$ cat config.mk
export PLATFORM = asap7
export DESIGN_NAME = clause_bank
export DESIGN_NICKNAME = d
export VERILOG_FILES = /design/src/rtl/sat_pkg.sv /design/src/rtl/slot_select.sv /design/src/rtl/clause_bank.sv
export SDC_FILE = /design/constraint.sdc
export NUM_CORES = 1
export LEC_CHECK = 0
export ABC_CLOCK_PERIOD_IN_PS = 1150
export BUFFER_PORTS_ARGS = -buffer_cell BUFx3_ASAP7_75t_R
export CORE_AREA = 1 1 19.3 19.5
export CORNER = TC
export CTS_BUF_LIST = BUFx8_ASAP7_75t_R
export DETAILED_ROUTE_END_ITERATION = 10
export DIE_AREA = 0 0 20.3 20.5
export PLACE_DENSITY = 0.74
export SLEW_MARGIN = 40
export SYNTH_ARGS = -nofsm -noshare
export SYNTH_HDL_FRONTEND = slang
export SYNTH_SLANG_ARGS = --single-unit
$ cat constraint.sdc
# times in ps, capacitances in fF
create_clock -name clk -period 1150 [get_ports clk]
set_clock_uncertainty 20 [all_clocks]
set_input_delay 230 -clock clk [delete_from_list [all_inputs] [get_ports clk]]
set_output_delay 230 -clock clk [all_outputs]
set_load 1 [all_outputs]
$ cat src/rtl/sat_pkg.sv
// Shared types for the clause store: literal codes, FSM states and slot record.
package sat_pkg;

    localparam int SLOT_VARS  = 8;
    localparam int SLOT_LEN_W = 4;

    localparam logic [1:0] LIT_ABSENT = 2'd0;
    localparam logic [1:0] LIT_POS    = 2'd1;
    localparam logic [1:0] LIT_NEG    = 2'd2;
    localparam logic [1:0] LIT_RSVD   = 2'd3;

    typedef enum logic {
        ST_IDLE,
        ST_CLEAR
    } state_t;

    typedef struct packed {
        logic [2*SLOT_VARS-1:0] lits;
        logic [SLOT_LEN_W-1:0]  len;
        logic                   learnt;
    } slot_t;

endpackage

$ cat src/rtl/slot_select.sv
// Picks the next learnt-insert slot: lowest empty slot, else the first
// learnt slot at or after the victim pointer (wrapping).
module slot_select #(
    parameter int NUM_CLAUSES = 8
) (
    input  logic [NUM_CLAUSES-1:0]         empty,
    input  logic [NUM_CLAUSES-1:0]         learnt,
    input  logic [$clog2(NUM_CLAUSES)-1:0] vptr,
    output logic [NUM_CLAUSES-1:0]         sel
);

    logic found;
    int   j;

    always_comb begin
        sel   = '0;
        found = 1'b0;
        j     = 0;
        for (int i = 0; i < NUM_CLAUSES; i++) begin
            if (!found && empty[i]) begin
                sel[i] = 1'b1;
                found  = 1'b1;
            end
        end
        for (int k = 0; k < NUM_CLAUSES; k++) begin
            j = int'(vptr) + k;
            if (j >= NUM_CLAUSES) j = j - NUM_CLAUSES;
            if (!found && learnt[j]) begin
                sel[j] = 1'b1;
                found  = 1'b1;
            end
        end
    end

endmodule

$ cat src/rtl/clause_bank.sv
// Clause storage with direct original writes, learnt inserts with
// round-robin eviction, a learnt-clearing sweep and registered reads.
module clause_bank
    import sat_pkg::*;
#(
    parameter int NUM_CLAUSES = 8,
    parameter int NUM_VARS    = 8,
    parameter int WIDTH_C_LEN = 4
) (
    input  logic                             clk,
    input  logic                             rst,
    input  logic [NUM_CLAUSES-1:0]           wr_i,
    input  logic [NUM_VARS*2-1:0]            clause_i,
    input  logic [WIDTH_C_LEN-1:0]           clause_len_i,
    input  logic                             learnt_valid_i,
    output logic                             learnt_ready_o,
    input  logic                             rd_en_i,
    input  logic [$clog2(NUM_CLAUSES)-1:0]   rd_idx_i,
    output logic                             rd_valid_o,
    output logic [NUM_VARS*2-1:0]            rd_clause_o,
    output logic [WIDTH_C_LEN-1:0]           rd_len_o,
    output logic                             rd_learnt_o,
    input  logic                             clear_learnt_i,
    output logic [NUM_CLAUSES-1:0]           learntc_insert_index_o,
    output logic                             insert_done_o,
    output logic [$clog2(NUM_CLAUSES)-1:0]   insert_slot_o,
    output logic                             evicted_o,
    output logic [$clog2(NUM_CLAUSES+1)-1:0] free_cnt_o,
    output logic                             full_o
);

    localparam int IW = $clog2(NUM_CLAUSES);
    localparam int CW = $clog2(NUM_CLAUSES + 1);

    // Slot record widths come from sat_pkg; parameters must stay in step.
    slot_t            slots [NUM_CLAUSES];
    state_t           state;
    logic [IW-1:0]    vptr;
    logic [IW-1:0]    cl_idx;
    logic [IW-1:0]    ins_slot;
    logic [NUM_CLAUSES-1:0] empty;
    logic [NUM_CLAUSES-1:0] learnt;
    logic [CW-1:0]    free_now;
    logic             accept;
    logic             do_insert;
    logic             ins_occupied;

    always_comb begin
        free_now = '0;
        for (int i = 0; i < NUM_CLAUSES; i++) begin
            empty[i]  = (slots[i].len == '0);
            learnt[i] = slots[i].learnt;
            free_now  = free_now + CW'(empty[i]);
        end
    end

    slot_select #(
        .NUM_CLAUSES(NUM_CLAUSES)
    ) u_sel (
        .empty (empty),
        .learnt(learnt),
        .vptr  (vptr),
        .sel   (learntc_insert_index_o)
    );

    always_comb begin
        ins_slot = '0;
        for (int i = 0; i < NUM_CLAUSES; i++) begin
            if (learntc_insert_index_o[i]) ins_slot = IW'(i);
        end
    end

    assign learnt_ready_o = (state == ST_IDLE) && (wr_i == '0)
                         && (|learntc_insert_index_o);
    assign accept       = learnt_valid_i && learnt_ready_o;
    // Zero-length learnt clauses complete the handshake but store nothing.
    assign do_insert    = accept && (clause_len_i != '0);
    assign ins_occupied = (slots[ins_slot].len != '0);

    always_ff @(posedge clk or posedge rst) begin
        if (rst) begin
            for (int i = 0; i < NUM_CLAUSES; i++) slots[i] <= '0;
            state         <= ST_IDLE;
            vptr          <= '0;
            cl_idx        <= '0;
            insert_done_o <= 1'b0;
            insert_slot_o <= '0;
            evicted_o     <= 1'b0;
        end else begin
            insert_done_o <= do_insert;
            evicted_o     <= do_insert && ins_occupied;
            unique case (state)
                ST_IDLE: begin
                    if (clear_learnt_i) begin
                        state  <= ST_CLEAR;
                        cl_idx <= '0;
                    end
                end
                ST_CLEAR: begin
                    if (slots[cl_idx].learnt) begin
                        slots[cl_idx].len    <= '0;
                        slots[cl_idx].learnt <= 1'b0;
                    end
                    if (cl_idx == IW'(NUM_CLAUSES - 1)) begin
                        state  <= ST_IDLE;
                        vptr   <= '0;
                        cl_idx <= '0;
                    end else begin
                        cl_idx <= cl_idx + 1'b1;
                    end
                end
                default: state <= ST_IDLE;
            endcase
            if (do_insert) begin
                slots[ins_slot] <= '{lits: clause_i, len: clause_len_i,
                                     learnt: 1'b1};
                insert_slot_o   <= ins_slot;
                if (ins_occupied) begin
                    vptr <= (ins_slot == IW'(NUM_CLAUSES - 1))
                          ? '0 : ins_slot + 1'b1;
                end
            end
            // Direct writes come last so they win over a same-edge sweep.
            for (int k = 0; k < NUM_CLAUSES; k++) begin
                if (wr_i[k]) begin
                    slots[k] <= '{lits: clause_i, len: clause_len_i,
                                 learnt: 1'b0};
                end
            end
        end
    end

    always_ff @(posedge clk or posedge rst) begin
        if (rst) begin
            rd_valid_o  <= 1'b0;
            rd_clause_o <= '0;
            rd_len_o    <= '0;
            rd_learnt_o <= 1'b0;
        end else begin
            rd_valid_o <= rd_en_i;
            if (rd_en_i) begin
                if (int'(rd_idx_i) < NUM_CLAUSES) begin
                    {rd_clause_o, rd_len_o, rd_learnt_o} <= slots[rd_idx_i];
                end else begin
                    {rd_clause_o, rd_len_o, rd_learnt_o} <= '0;
                end
            end
        end
    end

    always_ff @(posedge clk or posedge rst) begin
        if (rst) begin
            free_cnt_o <= CW'(NUM_CLAUSES);
            full_o     <= 1'b0;
        end else begin
            free_cnt_o <= free_now;
            full_o     <= (free_now == '0);
        end
    end

endmodule

$ cat asap7_excerpts/config.mk
# Excerpt of asap7/config.mk
# A value set with ?= is a default, which the design's own settings replace.
export DONT_USE_CELLS          = *x1p*_ASAP7* *xp*_ASAP7*
export DONT_USE_CELLS          += SDF* ICG*
export IO_PLACER_H             ?= M4
export IO_PLACER_V             ?= M5
export MIN_ROUTING_LAYER       ?= M2
export MIN_CLK_ROUTING_LAYER   ?= M4
export MAX_ROUTING_LAYER       ?= M7
$ cat asap7_excerpts/tech.lef
# Excerpt of asap7/lef/asap7_tech_1x_201209.lef
LAYER M1
  TYPE ROUTING ;
  DIRECTION VERTICAL ;
  PITCH 0.036 ;
  WIDTH 0.018 ;
END M1
LAYER M2
  TYPE ROUTING ;
  DIRECTION HORIZONTAL ;
  WIDTH 0.018 ;
  PITCH 0.045 0.036 ;
END M2
LAYER M3
  TYPE ROUTING ;
  DIRECTION VERTICAL ;
  PITCH 0.036 ;
  WIDTH 0.018 ;
END M3
LAYER M4
  TYPE ROUTING ;
  DIRECTION HORIZONTAL ;
  PITCH 0.048 ;
  WIDTH 0.024 ;
END M4
LAYER M5
  TYPE ROUTING ;
  DIRECTION VERTICAL ;
  PITCH 0.048 ;
  WIDTH 0.024 ;
END M5
LAYER M6
  TYPE ROUTING ;
  DIRECTION HORIZONTAL ;
  PITCH 0.064 ;
  WIDTH 0.032 ;
END M6
LAYER M7
  TYPE ROUTING ;
  DIRECTION VERTICAL ;
  PITCH 0.064 ;
  WIDTH 0.032 ;
  TYPE ROUTING ;
  DIRECTION VERTICAL ;
END M7
# Excerpt of asap7/lef/asap7sc7p5t_28_R_1x_220121a.lef
SITE asap7sc7p5t
  CLASS CORE ;
  SIZE 0.054 BY 0.270 ;
END asap7sc7p5t
$ cat asap7_excerpts/setRC.tcl
# Excerpt of asap7/setRC.tcl
# Resistance in kohm and capacitance in fF, per um of wire. Final timing uses extracted values instead.
set_layer_rc -layer M2 -resistance 4.62311E-02 -capacitance 1.84542E-01
set_layer_rc -layer M3 -resistance 3.63251E-02 -capacitance 1.53955E-01
set_layer_rc -layer M4 -resistance 2.03083E-02 -capacitance 1.89434E-01
set_layer_rc -layer M5 -resistance 1.93005E-02 -capacitance 1.71593E-01
set_layer_rc -layer M6 -resistance 1.18619E-02 -capacitance 1.76146E-01
set_layer_rc -layer M7 -resistance 1.25311E-02 -capacitance 1.47030E-01
set_wire_rc -signal -resistance 3.23151E-02 -capacitance 1.73323E-01
set_wire_rc -clock -resistance 5.13971E-02 -capacitance 1.44549E-01
$ cat asap7_excerpts/cells.lib
/* Parts of the Liberty data used for synthesis and timing (excerpt, values as in the source).
   Cells: for some kinds of gate, the type with the most instances after synthesis. It also covers
   part of the worst setup path after layout. Some of that path's arcs have their delay table, in
   full. Of an arc's conditions, only those that set its delay on the path are kept. The other
   tables are samples, cut to their first index points. Units and nominal conditions, the same in
   each file, are given once. Everything else is left out. */
/* asap7/lib/NLDM/asap7sc7p5t_AO_RVT_TT_nldm_211120.lib.gz */
library (asap7sc7p5t_AO_RVT_TT_nldm_211120) {
  delay_model : table_lookup;
  capacitive_load_unit (1,ff);
  leakage_power_unit : "1pW";
  time_unit : "1ps";
  voltage_unit : "1V";
  input_threshold_pct_fall : 50;
  input_threshold_pct_rise : 50;
  nom_temperature : 25;
  nom_voltage : 0.7;
  output_threshold_pct_fall : 50;
  output_threshold_pct_rise : 50;
  slew_lower_threshold_pct_fall : 10;
  slew_lower_threshold_pct_rise : 10;
  slew_upper_threshold_pct_fall : 90;
  slew_upper_threshold_pct_rise : 90;
  operating_conditions (PVT_0P7V_25C) {
    process : 1;
    temperature : 25;
    voltage : 0.7;
  }
  cell (AO21x1_ASAP7_75t_R) {
    area : 0.08748;
    leakage_power () {
      value : 121.333;
    }
    pin (Y) {
      direction : output;
      function : "(A1 * A2) + (B)";
    }
    pin (A1) {
      direction : input;
      capacitance : 0.556025;
    }
    pin (A2) {
      direction : input;
      capacitance : 0.57002;
    }
    pin (B) {
      direction : input;
      capacitance : 0.570737;
    }
  }
}
/* asap7/lib/NLDM/asap7sc7p5t_INVBUF_RVT_TT_nldm_220122.lib.gz */
library (asap7sc7p5t_INVBUF_RVT_TT_nldm_211120) {
  cell (INVx1_ASAP7_75t_R) {
    area : 0.04374;
    leakage_power () {
      value : 51.1588;
    }
    pin (Y) {
      direction : output;
      function : "!A";
    }
    pin (A) {
      direction : input;
      capacitance : 0.619928;
    }
  }
}
/* asap7/lib/NLDM/asap7sc7p5t_OA_RVT_TT_nldm_211120.lib.gz */
library (asap7sc7p5t_OA_RVT_TT_nldm_211120) {
  lu_table_template (delay_template_7x7_x1) {
    variable_1 : input_net_transition;
    variable_2 : total_output_net_capacitance;
  }
  cell (OA211x2_ASAP7_75t_R) {
    area : 0.11664;
    pin (Y) {
      direction : output;
      function : "(A1 * B * C) + (A2 * B * C)";
      timing () {
        related_pin : "C";
        timing_sense : positive_unate;
        timing_type : combinational;
        when : "(A1 * A2 * B)";
        cell_fall (delay_template_7x7_x1) {
          index_1 ("5, 10, 20, 40, 80, 160, 320");
          index_2 ("1.44, 2.88, 5.76, 11.52, 23.04, 46.08, 92.16");
          values ( \
            "37.0058, 41.0607, 47.5157, 58.1901, 77.7215, 115.512, 190.652", \
            "38.6479, 42.7264, 49.1665, 59.8445, 79.4002, 117.215, 192.336", \
            "42.104, 46.1781, 52.5883, 63.3702, 82.926, 120.724, 195.861", \
            "49.774, 53.8421, 60.2916, 71.0875, 90.6308, 128.458, 203.58", \
            "64.0913, 68.2256, 74.6866, 85.4773, 104.973, 142.811, 217.838", \
            "86.499, 91.0953, 98.195, 109.334, 129.061, 166.855, 241.953", \
            "118.42, 123.889, 131.769, 143.737, 163.894, 201.632, 276.585" \
          );
        }
      }
    }
    pin (A1) {
      direction : input;
      capacitance : 0.488092;
    }
    pin (A2) {
      direction : input;
      capacitance : 0.516908;
    }
    pin (B) {
      direction : input;
      capacitance : 0.393812;
    }
    pin (C) {
      direction : input;
      capacitance : 0.404454;
    }
  }
}
/* asap7/lib/NLDM/asap7sc7p5t_SEQ_RVT_TT_nldm_220123.lib */
library (asap7sc7p5t_SEQ_RVT_TT_nldm_220123) {
  power_lut_template (passive_power_template_7x1) {
    variable_1 : input_transition_time;
  }
  cell (DFFASRHQNx1_ASAP7_75t_R) {
    area : 0.37908;
    leakage_power () {
      value : 288.555;
    }
    pin (QN) {
      direction : output;
      function : "IQN";
    }
    pin (CLK) {
      direction : input;
      capacitance : 0.462899;
      internal_power () {
        when : "(!D * !RESETN * !SETN * !QN)";
        rise_power (passive_power_template_7x1) {
          index_1 ("5, 10");
          values ( \
            "0.267014, 0.264108" \
          );
        }
      }
    }
    pin (D) {
      direction : input;
      capacitance : 0.561679;
    }
    pin (RESETN) {
      direction : input;
      capacitance : 0.73979;
    }
    pin (SETN) {
      direction : input;
      capacitance : 1.07945;
    }
    ff (IQN,IQNN) {
      clear : "!SETN";
      clocked_on : "CLK";
      next_state : "!D";
      preset : "!RESETN";
    }
  }
}
/* asap7/lib/NLDM/asap7sc7p5t_SIMPLE_RVT_TT_nldm_211120.lib.gz */
library (asap7sc7p5t_SIMPLE_RVT_TT_nldm_211120) {
  lu_table_template (delay_template_7x7_x1) {
    variable_1 : input_net_transition;
    variable_2 : total_output_net_capacitance;
  }
  cell (AND2x2_ASAP7_75t_R) {
    area : 0.08748;
    pin (Y) {
      direction : output;
      function : "(A * B)";
      timing () {
        related_pin : "B";
        timing_sense : positive_unate;
        timing_type : combinational;
        cell_fall (delay_template_7x7_x1) {
          index_1 ("5, 10, 20, 40, 80, 160, 320");
          index_2 ("1.44, 2.88, 5.76, 11.52, 23.04, 46.08, 92.16");
          values ( \
            "19.0076, 22.1021, 27.4, 37.0981, 55.9564, 93.4625, 168.359", \
            "20.6979, 23.8095, 29.1045, 38.8141, 57.6798, 95.1968, 170.106", \
            "24.3725, 27.4639, 32.7735, 42.4365, 61.305, 98.8263, 173.737", \
            "30.8326, 34.0313, 39.3245, 49.0644, 67.8802, 105.382, 180.273", \
            "39.9316, 43.3393, 48.9381, 58.8166, 77.7734, 115.191, 190.062", \
            "52.7046, 56.5145, 62.5248, 72.6568, 91.5942, 129.17, 203.843", \
            "70.514, 74.9035, 81.5415, 92.181, 111.274, 148.692, 223.792" \
          );
        }
      }
    }
    pin (A) {
      direction : input;
      capacitance : 0.483326;
    }
    pin (B) {
      direction : input;
      capacitance : 0.526322;
    }
  }
  cell (OR5x1_ASAP7_75t_R) {
    area : 0.11664;
    pin (Y) {
      direction : output;
      function : "(A) + (B) + (C) + (D) + (E)";
      timing () {
        related_pin : "C";
        timing_sense : positive_unate;
        timing_type : combinational;
        cell_rise (delay_template_7x7_x1) {
          index_1 ("5, 10, 20, 40, 80, 160, 320");
          index_2 ("0.72, 1.44, 2.88, 5.76, 11.52, 23.04, 46.08");
          values ( \
            "18.2936, 21.5809, 27.5738, 39.1009, 61.922, 107.374, 198.173", \
            "19.8963, 23.1586, 29.1489, 40.7005, 63.5251, 108.98, 199.782", \
            "23.43, 26.6835, 32.672, 44.2297, 67.0599, 112.536, 203.336", \
            "29.2592, 32.52, 38.523, 50.1122, 72.9549, 118.424, 209.239", \
            "37.1085, 40.4897, 46.497, 58.1069, 81.0325, 126.579, 217.365", \
            "47.6694, 51.2788, 57.3722, 68.9639, 91.8451, 137.482, 228.374", \
            "60.817, 64.9416, 71.4605, 82.9734, 105.989, 151.374, 242.283" \
          );
        }
      }
    }
    pin (A) {
      direction : input;
      capacitance : 0.516661;
    }
    pin (B) {
      direction : input;
      capacitance : 0.469667;
    }
    pin (C) {
      direction : input;
      capacitance : 0.468006;
    }
    pin (D) {
      direction : input;
      capacitance : 0.468636;
    }
    pin (E) {
      direction : input;
      capacitance : 0.505944;
    }
  }
}
* Use of the excerpt's cells after synthesis
** Instances and area
- DFFASRHQNx1 :: number 207, area of all instances 78.470 um^2
- AO21x1 :: number 195, area of all instances 17.059 um^2
- INVx1 :: number 159, area of all instances 6.955 um^2
- OA211x2 :: number 104, area of all instances 12.131 um^2
- AND2x2 :: number 29, area of all instances 2.537 um^2
- OR5x1 :: number 11, area of all instances 1.283 um^2
- types not in the excerpt (47) :: number 643, area of all instances 63.190 um^2
- total :: number 1348, area of all instances 181.623 um^2

* Worst setup path after layout, arc by arc
With extracted wires. A load is pins plus wire; the timer also models wire resistance, so a delay can differ from the table's value at that load.
** Launch
- Path type :: register to output
- Launch clock arrival :: 82.8 ps
** Arcs
- DFFASRHQNx1 :: timing arc CLK -> QN, transitions rise -> rise, wire delay to the input 0.0 ps, input slew 15.3 ps, load capacitance 17.48 fF, cell delay 129.3 ps
- INVx1 :: timing arc A -> Y, transitions rise -> fall, wire delay to the input 2.5 ps, input slew 170.1 ps, load capacitance 9.45 fF, cell delay 83.5 ps
- OA211x2 :: timing arc C -> Y, transitions fall -> fall, wire delay to the input 0.3 ps, input slew 106.6 ps, load capacitance 1.50 fF, cell delay 71.7 ps
- OR3x1 :: timing arc A -> Y, transitions fall -> fall, wire delay to the input 0.1 ps, input slew 17.9 ps, load capacitance 7.16 fF, cell delay 53.0 ps
- NAND2x1 :: timing arc A -> Y, transitions fall -> rise, wire delay to the input 0.9 ps, input slew 57.0 ps, load capacitance 2.31 fF, cell delay 34.0 ps
- OR5x1 :: timing arc C -> Y, transitions rise -> rise, wire delay to the input 0.2 ps, input slew 37.1 ps, load capacitance 0.66 fF, cell delay 28.1 ps
- AND5x1 :: timing arc D -> Y, transitions rise -> rise, wire delay to the input 0.1 ps, input slew 11.3 ps, load capacitance 0.63 fF, cell delay 40.5 ps
- AND2x2 :: timing arc A -> Y, transitions rise -> rise, wire delay to the input 0.1 ps, input slew 15.7 ps, load capacitance 4.22 fF, cell delay 28.5 ps
- INVx2 :: timing arc A -> Y, transitions rise -> fall, wire delay to the input 0.5 ps, input slew 24.3 ps, load capacitance 4.94 fF, cell delay 17.5 ps
- OR4x1 :: timing arc A -> Y, transitions fall -> fall, wire delay to the input 0.2 ps, input slew 22.8 ps, load capacitance 2.42 fF, cell delay 44.1 ps
- OR3x1 :: timing arc B -> Y, transitions fall -> fall, wire delay to the input 0.2 ps, input slew 26.5 ps, load capacitance 4.77 fF, cell delay 48.6 ps
- AND2x2 :: timing arc B -> Y, transitions fall -> fall, wire delay to the input 0.2 ps, input slew 40.5 ps, load capacitance 0.73 fF, cell delay 29.4 ps
- BUFx3 :: timing arc A -> Y, transitions fall -> fall, wire delay to the input 0.1 ps, input slew 8.5 ps, load capacitance 1.19 fF, cell delay 17.4 ps
** End of the path
- Arrival time :: 713.8 ps
- Data required time :: 900.0 ps
- Slack :: 186.2 ps

==> results.md <==
- CORE AREA: 335.1 sq um
- Die width: 20.30 microns
- Worst-Skew Late Latency: 84 ps
- Grt total ovfl: 0
- Clock buffer count from CTS: 25
- Switching Share: 32.47%
- Final max-slew violation count: 0
- Setup crit end kind: primary output
- Clock Path Buffers: 3
- Pleak: 141.6 nW
- DR iter-0 viols: 447
- DIE AREA: 416.2 sq um
- Die Y: 20.50 microns
- Crit path largest cell delay: 129 ps
- Hold Path Class: register to register
- Reg-to-Reg Start: vptr[0]$_DFF_PP0_
- Routed length on M4: 494 microns
- Vias in the first global route: 11685
- Hold EP: insert_slot_o[0]$_DFFE_PP0P_
- First-pass GRT wire length: 6214 microns
- Pre-CTS setup slack: 289.6 ps
- Final hold vios: 0
- CTS tree: done
- Final setup margin: 186.2 ps
- FF-to-FF End: slots[134]$_DFFE_PP0P_
- Post-synth top flop: DFFASRHQNx1
- Distinct cell type count after synthesis: 53
- Clock-pin slew on the worst setup and hold paths: 15 ps
- Status: completed
- Site Rows: 68
- IO Pins: 77
- Number of stages on the worst hold path: 1
- Rel. slew slack: 46.83%
- Beginning of the worst hold path: insert_slot_o[0]$_DFFE_PP0P_
- Worst-path maximum fanout: 23
- Final nets: 1630
- Crit-path slowest cell: DFFASRHQNx1
- DR WL/cell: 2.302 microns
- Syn Area/Cell: 0.1347 sq um
- Worst endpoint required time: 900 ps
- Antenna viol nets, final: 0
- Worst endpoint data arrival time: 714 ps
- Vias per cell: 7.734
- Final TNS setup: 0 ps
- Final critical-path required period: 963.8 ps
- Power share of the sequential group: 42.5%
- VDD IR-drop max: 1.079 mV
- Largest net degree at the start of global routing: 149
- Combinational share of power: 25.9%
- Startpoint types: register
- DRC violations left: 0
- Commonest non-fill, non-tap cells in the layout: 207 x DFFASRHQNx1, 207 x TIEHIx1, 193 x AO21x1
- WL M2: 1372 microns
- Reg2reg path depth: 14
- H-tree Lvls: 1
- GR Util All Layers: 11.56%
- CTS Sinks: 207
- # Post-CTS Setup Buffers: 0
- Share of layout cells above drive strength 1: 20.81%
- Clk pwr share: 31.6%
- CP top delay family: simple AND/OR/NAND/NOR gates
- Ys async rst share: 100.0%
- Slew @ Worst Pin: 170.1 ps
- Critical path class: register to primary output
- Max frequency: 1038 MHz
- Synthesized flop and latch total: 207
- First-pass iteration count of the detailed router: 4
- Post-cts resize count: 0
- Crit share post-route: 83.81%
- Routability cong.: 0.6437
- M3 Routed Length: 2011 microns
- CP cell instances: INVx1 -> OA211x2 -> OR3x1 -> NAND2x1 -> OR5x1 -> AND5x1 -> AND2x2 -> INVx2 -> OR4x1 -> OR3x1 -> AND2x2 -> BUFx3
- Net Switching: 0.0001608 W
- Synthesized area: 181.6 sq um
- Bufs and invs on worst path: 3
- Antenna Cells: 0
- Vias: 13427
- # hold bufs at CTS: 0
- Max Cap Viol: 0
- R2R setup slack: 412 ps
- YS warnings: 1
- Hpwl dp: 2684 microns
- Starting Density: 54.20%
- Cells after Synth: 1348
- Port Buffers: 76
- Clk root buf: BUFx8
- Pwr dens: 2426 nW/um^2
- Final setup fails: 0
- Post-Route WL: 3996 microns
- Filler cell count: 1788
- Setup repair after global routing missed its margin: false
- Internal Power: 0.0003344 W
- Register area share after synthesis: 43.20%
- Area grow syn2layout: 12.44%
-- metrics by stage --
step	instance area [sq um]	cells	hold WS, ps	utilization [%]	power, W
floorplan	190.6	1554	36.12	-	0.0003165
global placement	194.3	1681	37.87	57.98	0.0003353
detailed placement	197.4	1695	39.13	58.91	0.0003391
CTS	202.7	1731	38.87	60.50	0.0004942
global route	204.2	1736	40.17	60.94	0.0005117
finish	204.2	1736	38.87	60.94	0.0004954
-- worst max-delay path by stage --
stage	start	endpoint	slack, ps	cells past startpoint
after floorplan	rst	free_cnt_o[3]$_DFF_PP1_	114	1
after global placement	vptr[0]$_DFF_PP0_	learnt_ready_o	299	12
after detailed placement	vptr[0]$_DFF_PP0_	learnt_ready_o	290	12
after CTS	vptr[0]$_DFF_PP0_	learnt_ready_o	199	12
after global routing	vptr[0]$_DFF_PP0_	learnt_ready_o	170	12
final	vptr[0]$_DFF_PP0_	learnt_ready_o	186	12
-- routing by layer --
layer | up-vias | global-route usage (%) | part of all wire [%]
M7 | - | 0 | 0
M6 | 0 | 0 | 0
M5 | 0 | 2.427 | 3.0
M4 | 130 | 2.192 | 12
M3 | 1027 | 23.94 | 50
M2 | 7395 | 27.88 | 34
M1 | 4875 | - | -
-- area by class of cell --
class	count	area [sq um]	area share (%)
Timing Repair Buffer	103	12.12	5.933
Clock inverter	8	0.4228	0.2070
Multi-Input combinational cell	882	87.89	43.04
Inverter	165	7.407	3.627
Tie cell	207	9.054	4.433
Tap cell	136	3.966	1.942
Clock buffer	28	4.899	2.399
Sequential cell	207	78.47	38.42
-- kinds of logic (layout without fill, tap and decap cells) --
group                    after synthesis  after routing  share of synthesized area (%)
XOR/XNOR                              10             10                         0.8830
AO/OA/AOI/OAI                        368            368                          21.23
other                                  1            207                        0.02408
buffers and inverters                258            304                          8.397
flip-flops                           207            207                          43.20
AND/OR/NAND/NOR                      500            500                          25.86
adder cells (fa/ha/maj)                4              4                         0.4094
-- flip-flops by register name, summed over array words and instances, names as in the netlist --
signal         count
cl_idx             3
evicted_o          1
free_cnt_o         4
full_o             1
insert_done_o      1
insert_slot_o      3
learnt             8
rd_clause_o       16
rd_learnt_o        1
rd_len_o           4
rd_valid_o         1
slots            160
state              1
vptr               3
-- power by group through the flow --
stage / Clock [W] / Combinational, W / Sequential [W]
after global routing: 0.000165 / 0.000135 / 0.000212
final: 0.000157 / 0.000128 / 0.000210
after CTS: 0.000158 / 0.000126 / 0.000210
after global placement: 0 / 0.000122 / 0.000213
after floorplan: 0 / 0.000107 / 0.000210
after detailed placement: 0 / 0.000125 / 0.000214
-- synth_stat cells (12+ instances only) --
cell | count | area (sq um)
AND3x1 | 55 | 4.811
AO32x1 | 16 | 1.866
AND2x2 | 29 | 2.537
BUFx2 | 70 | 5.103
AO21x1 | 195 | 17.06
DFFASRHQNx1 | 207 | 78.47
NOR3x1 | 17 | 2.726
OA21x2 | 13 | 1.327
NAND2x1 | 107 | 9.360
INVx1 | 159 | 6.955
OR3x1 | 70 | 6.124
NOR2x1 | 154 | 13.47
BUFx3 | 12 | 1.050
AND4x1 | 19 | 1.939
OR4x1 | 12 | 1.225
OA211x2 | 104 | 12.13
-- worst reg2reg max path: stages, from the launching register on --
cell,delay [ps]
DFFASRHQNx1,129
INVx1,86
OA211x2,72
OR3x1,36
AOI221x1,57
AND3x2,55
AO221x2,37
NOR3x2,23
INVx5,12
OA21x2,30
AO21x2,54
BUFx10,42
BUFx10,33
NOR2x1,20
AO21x1,24
Note: power is estimated with default switching activity, not from simulation.
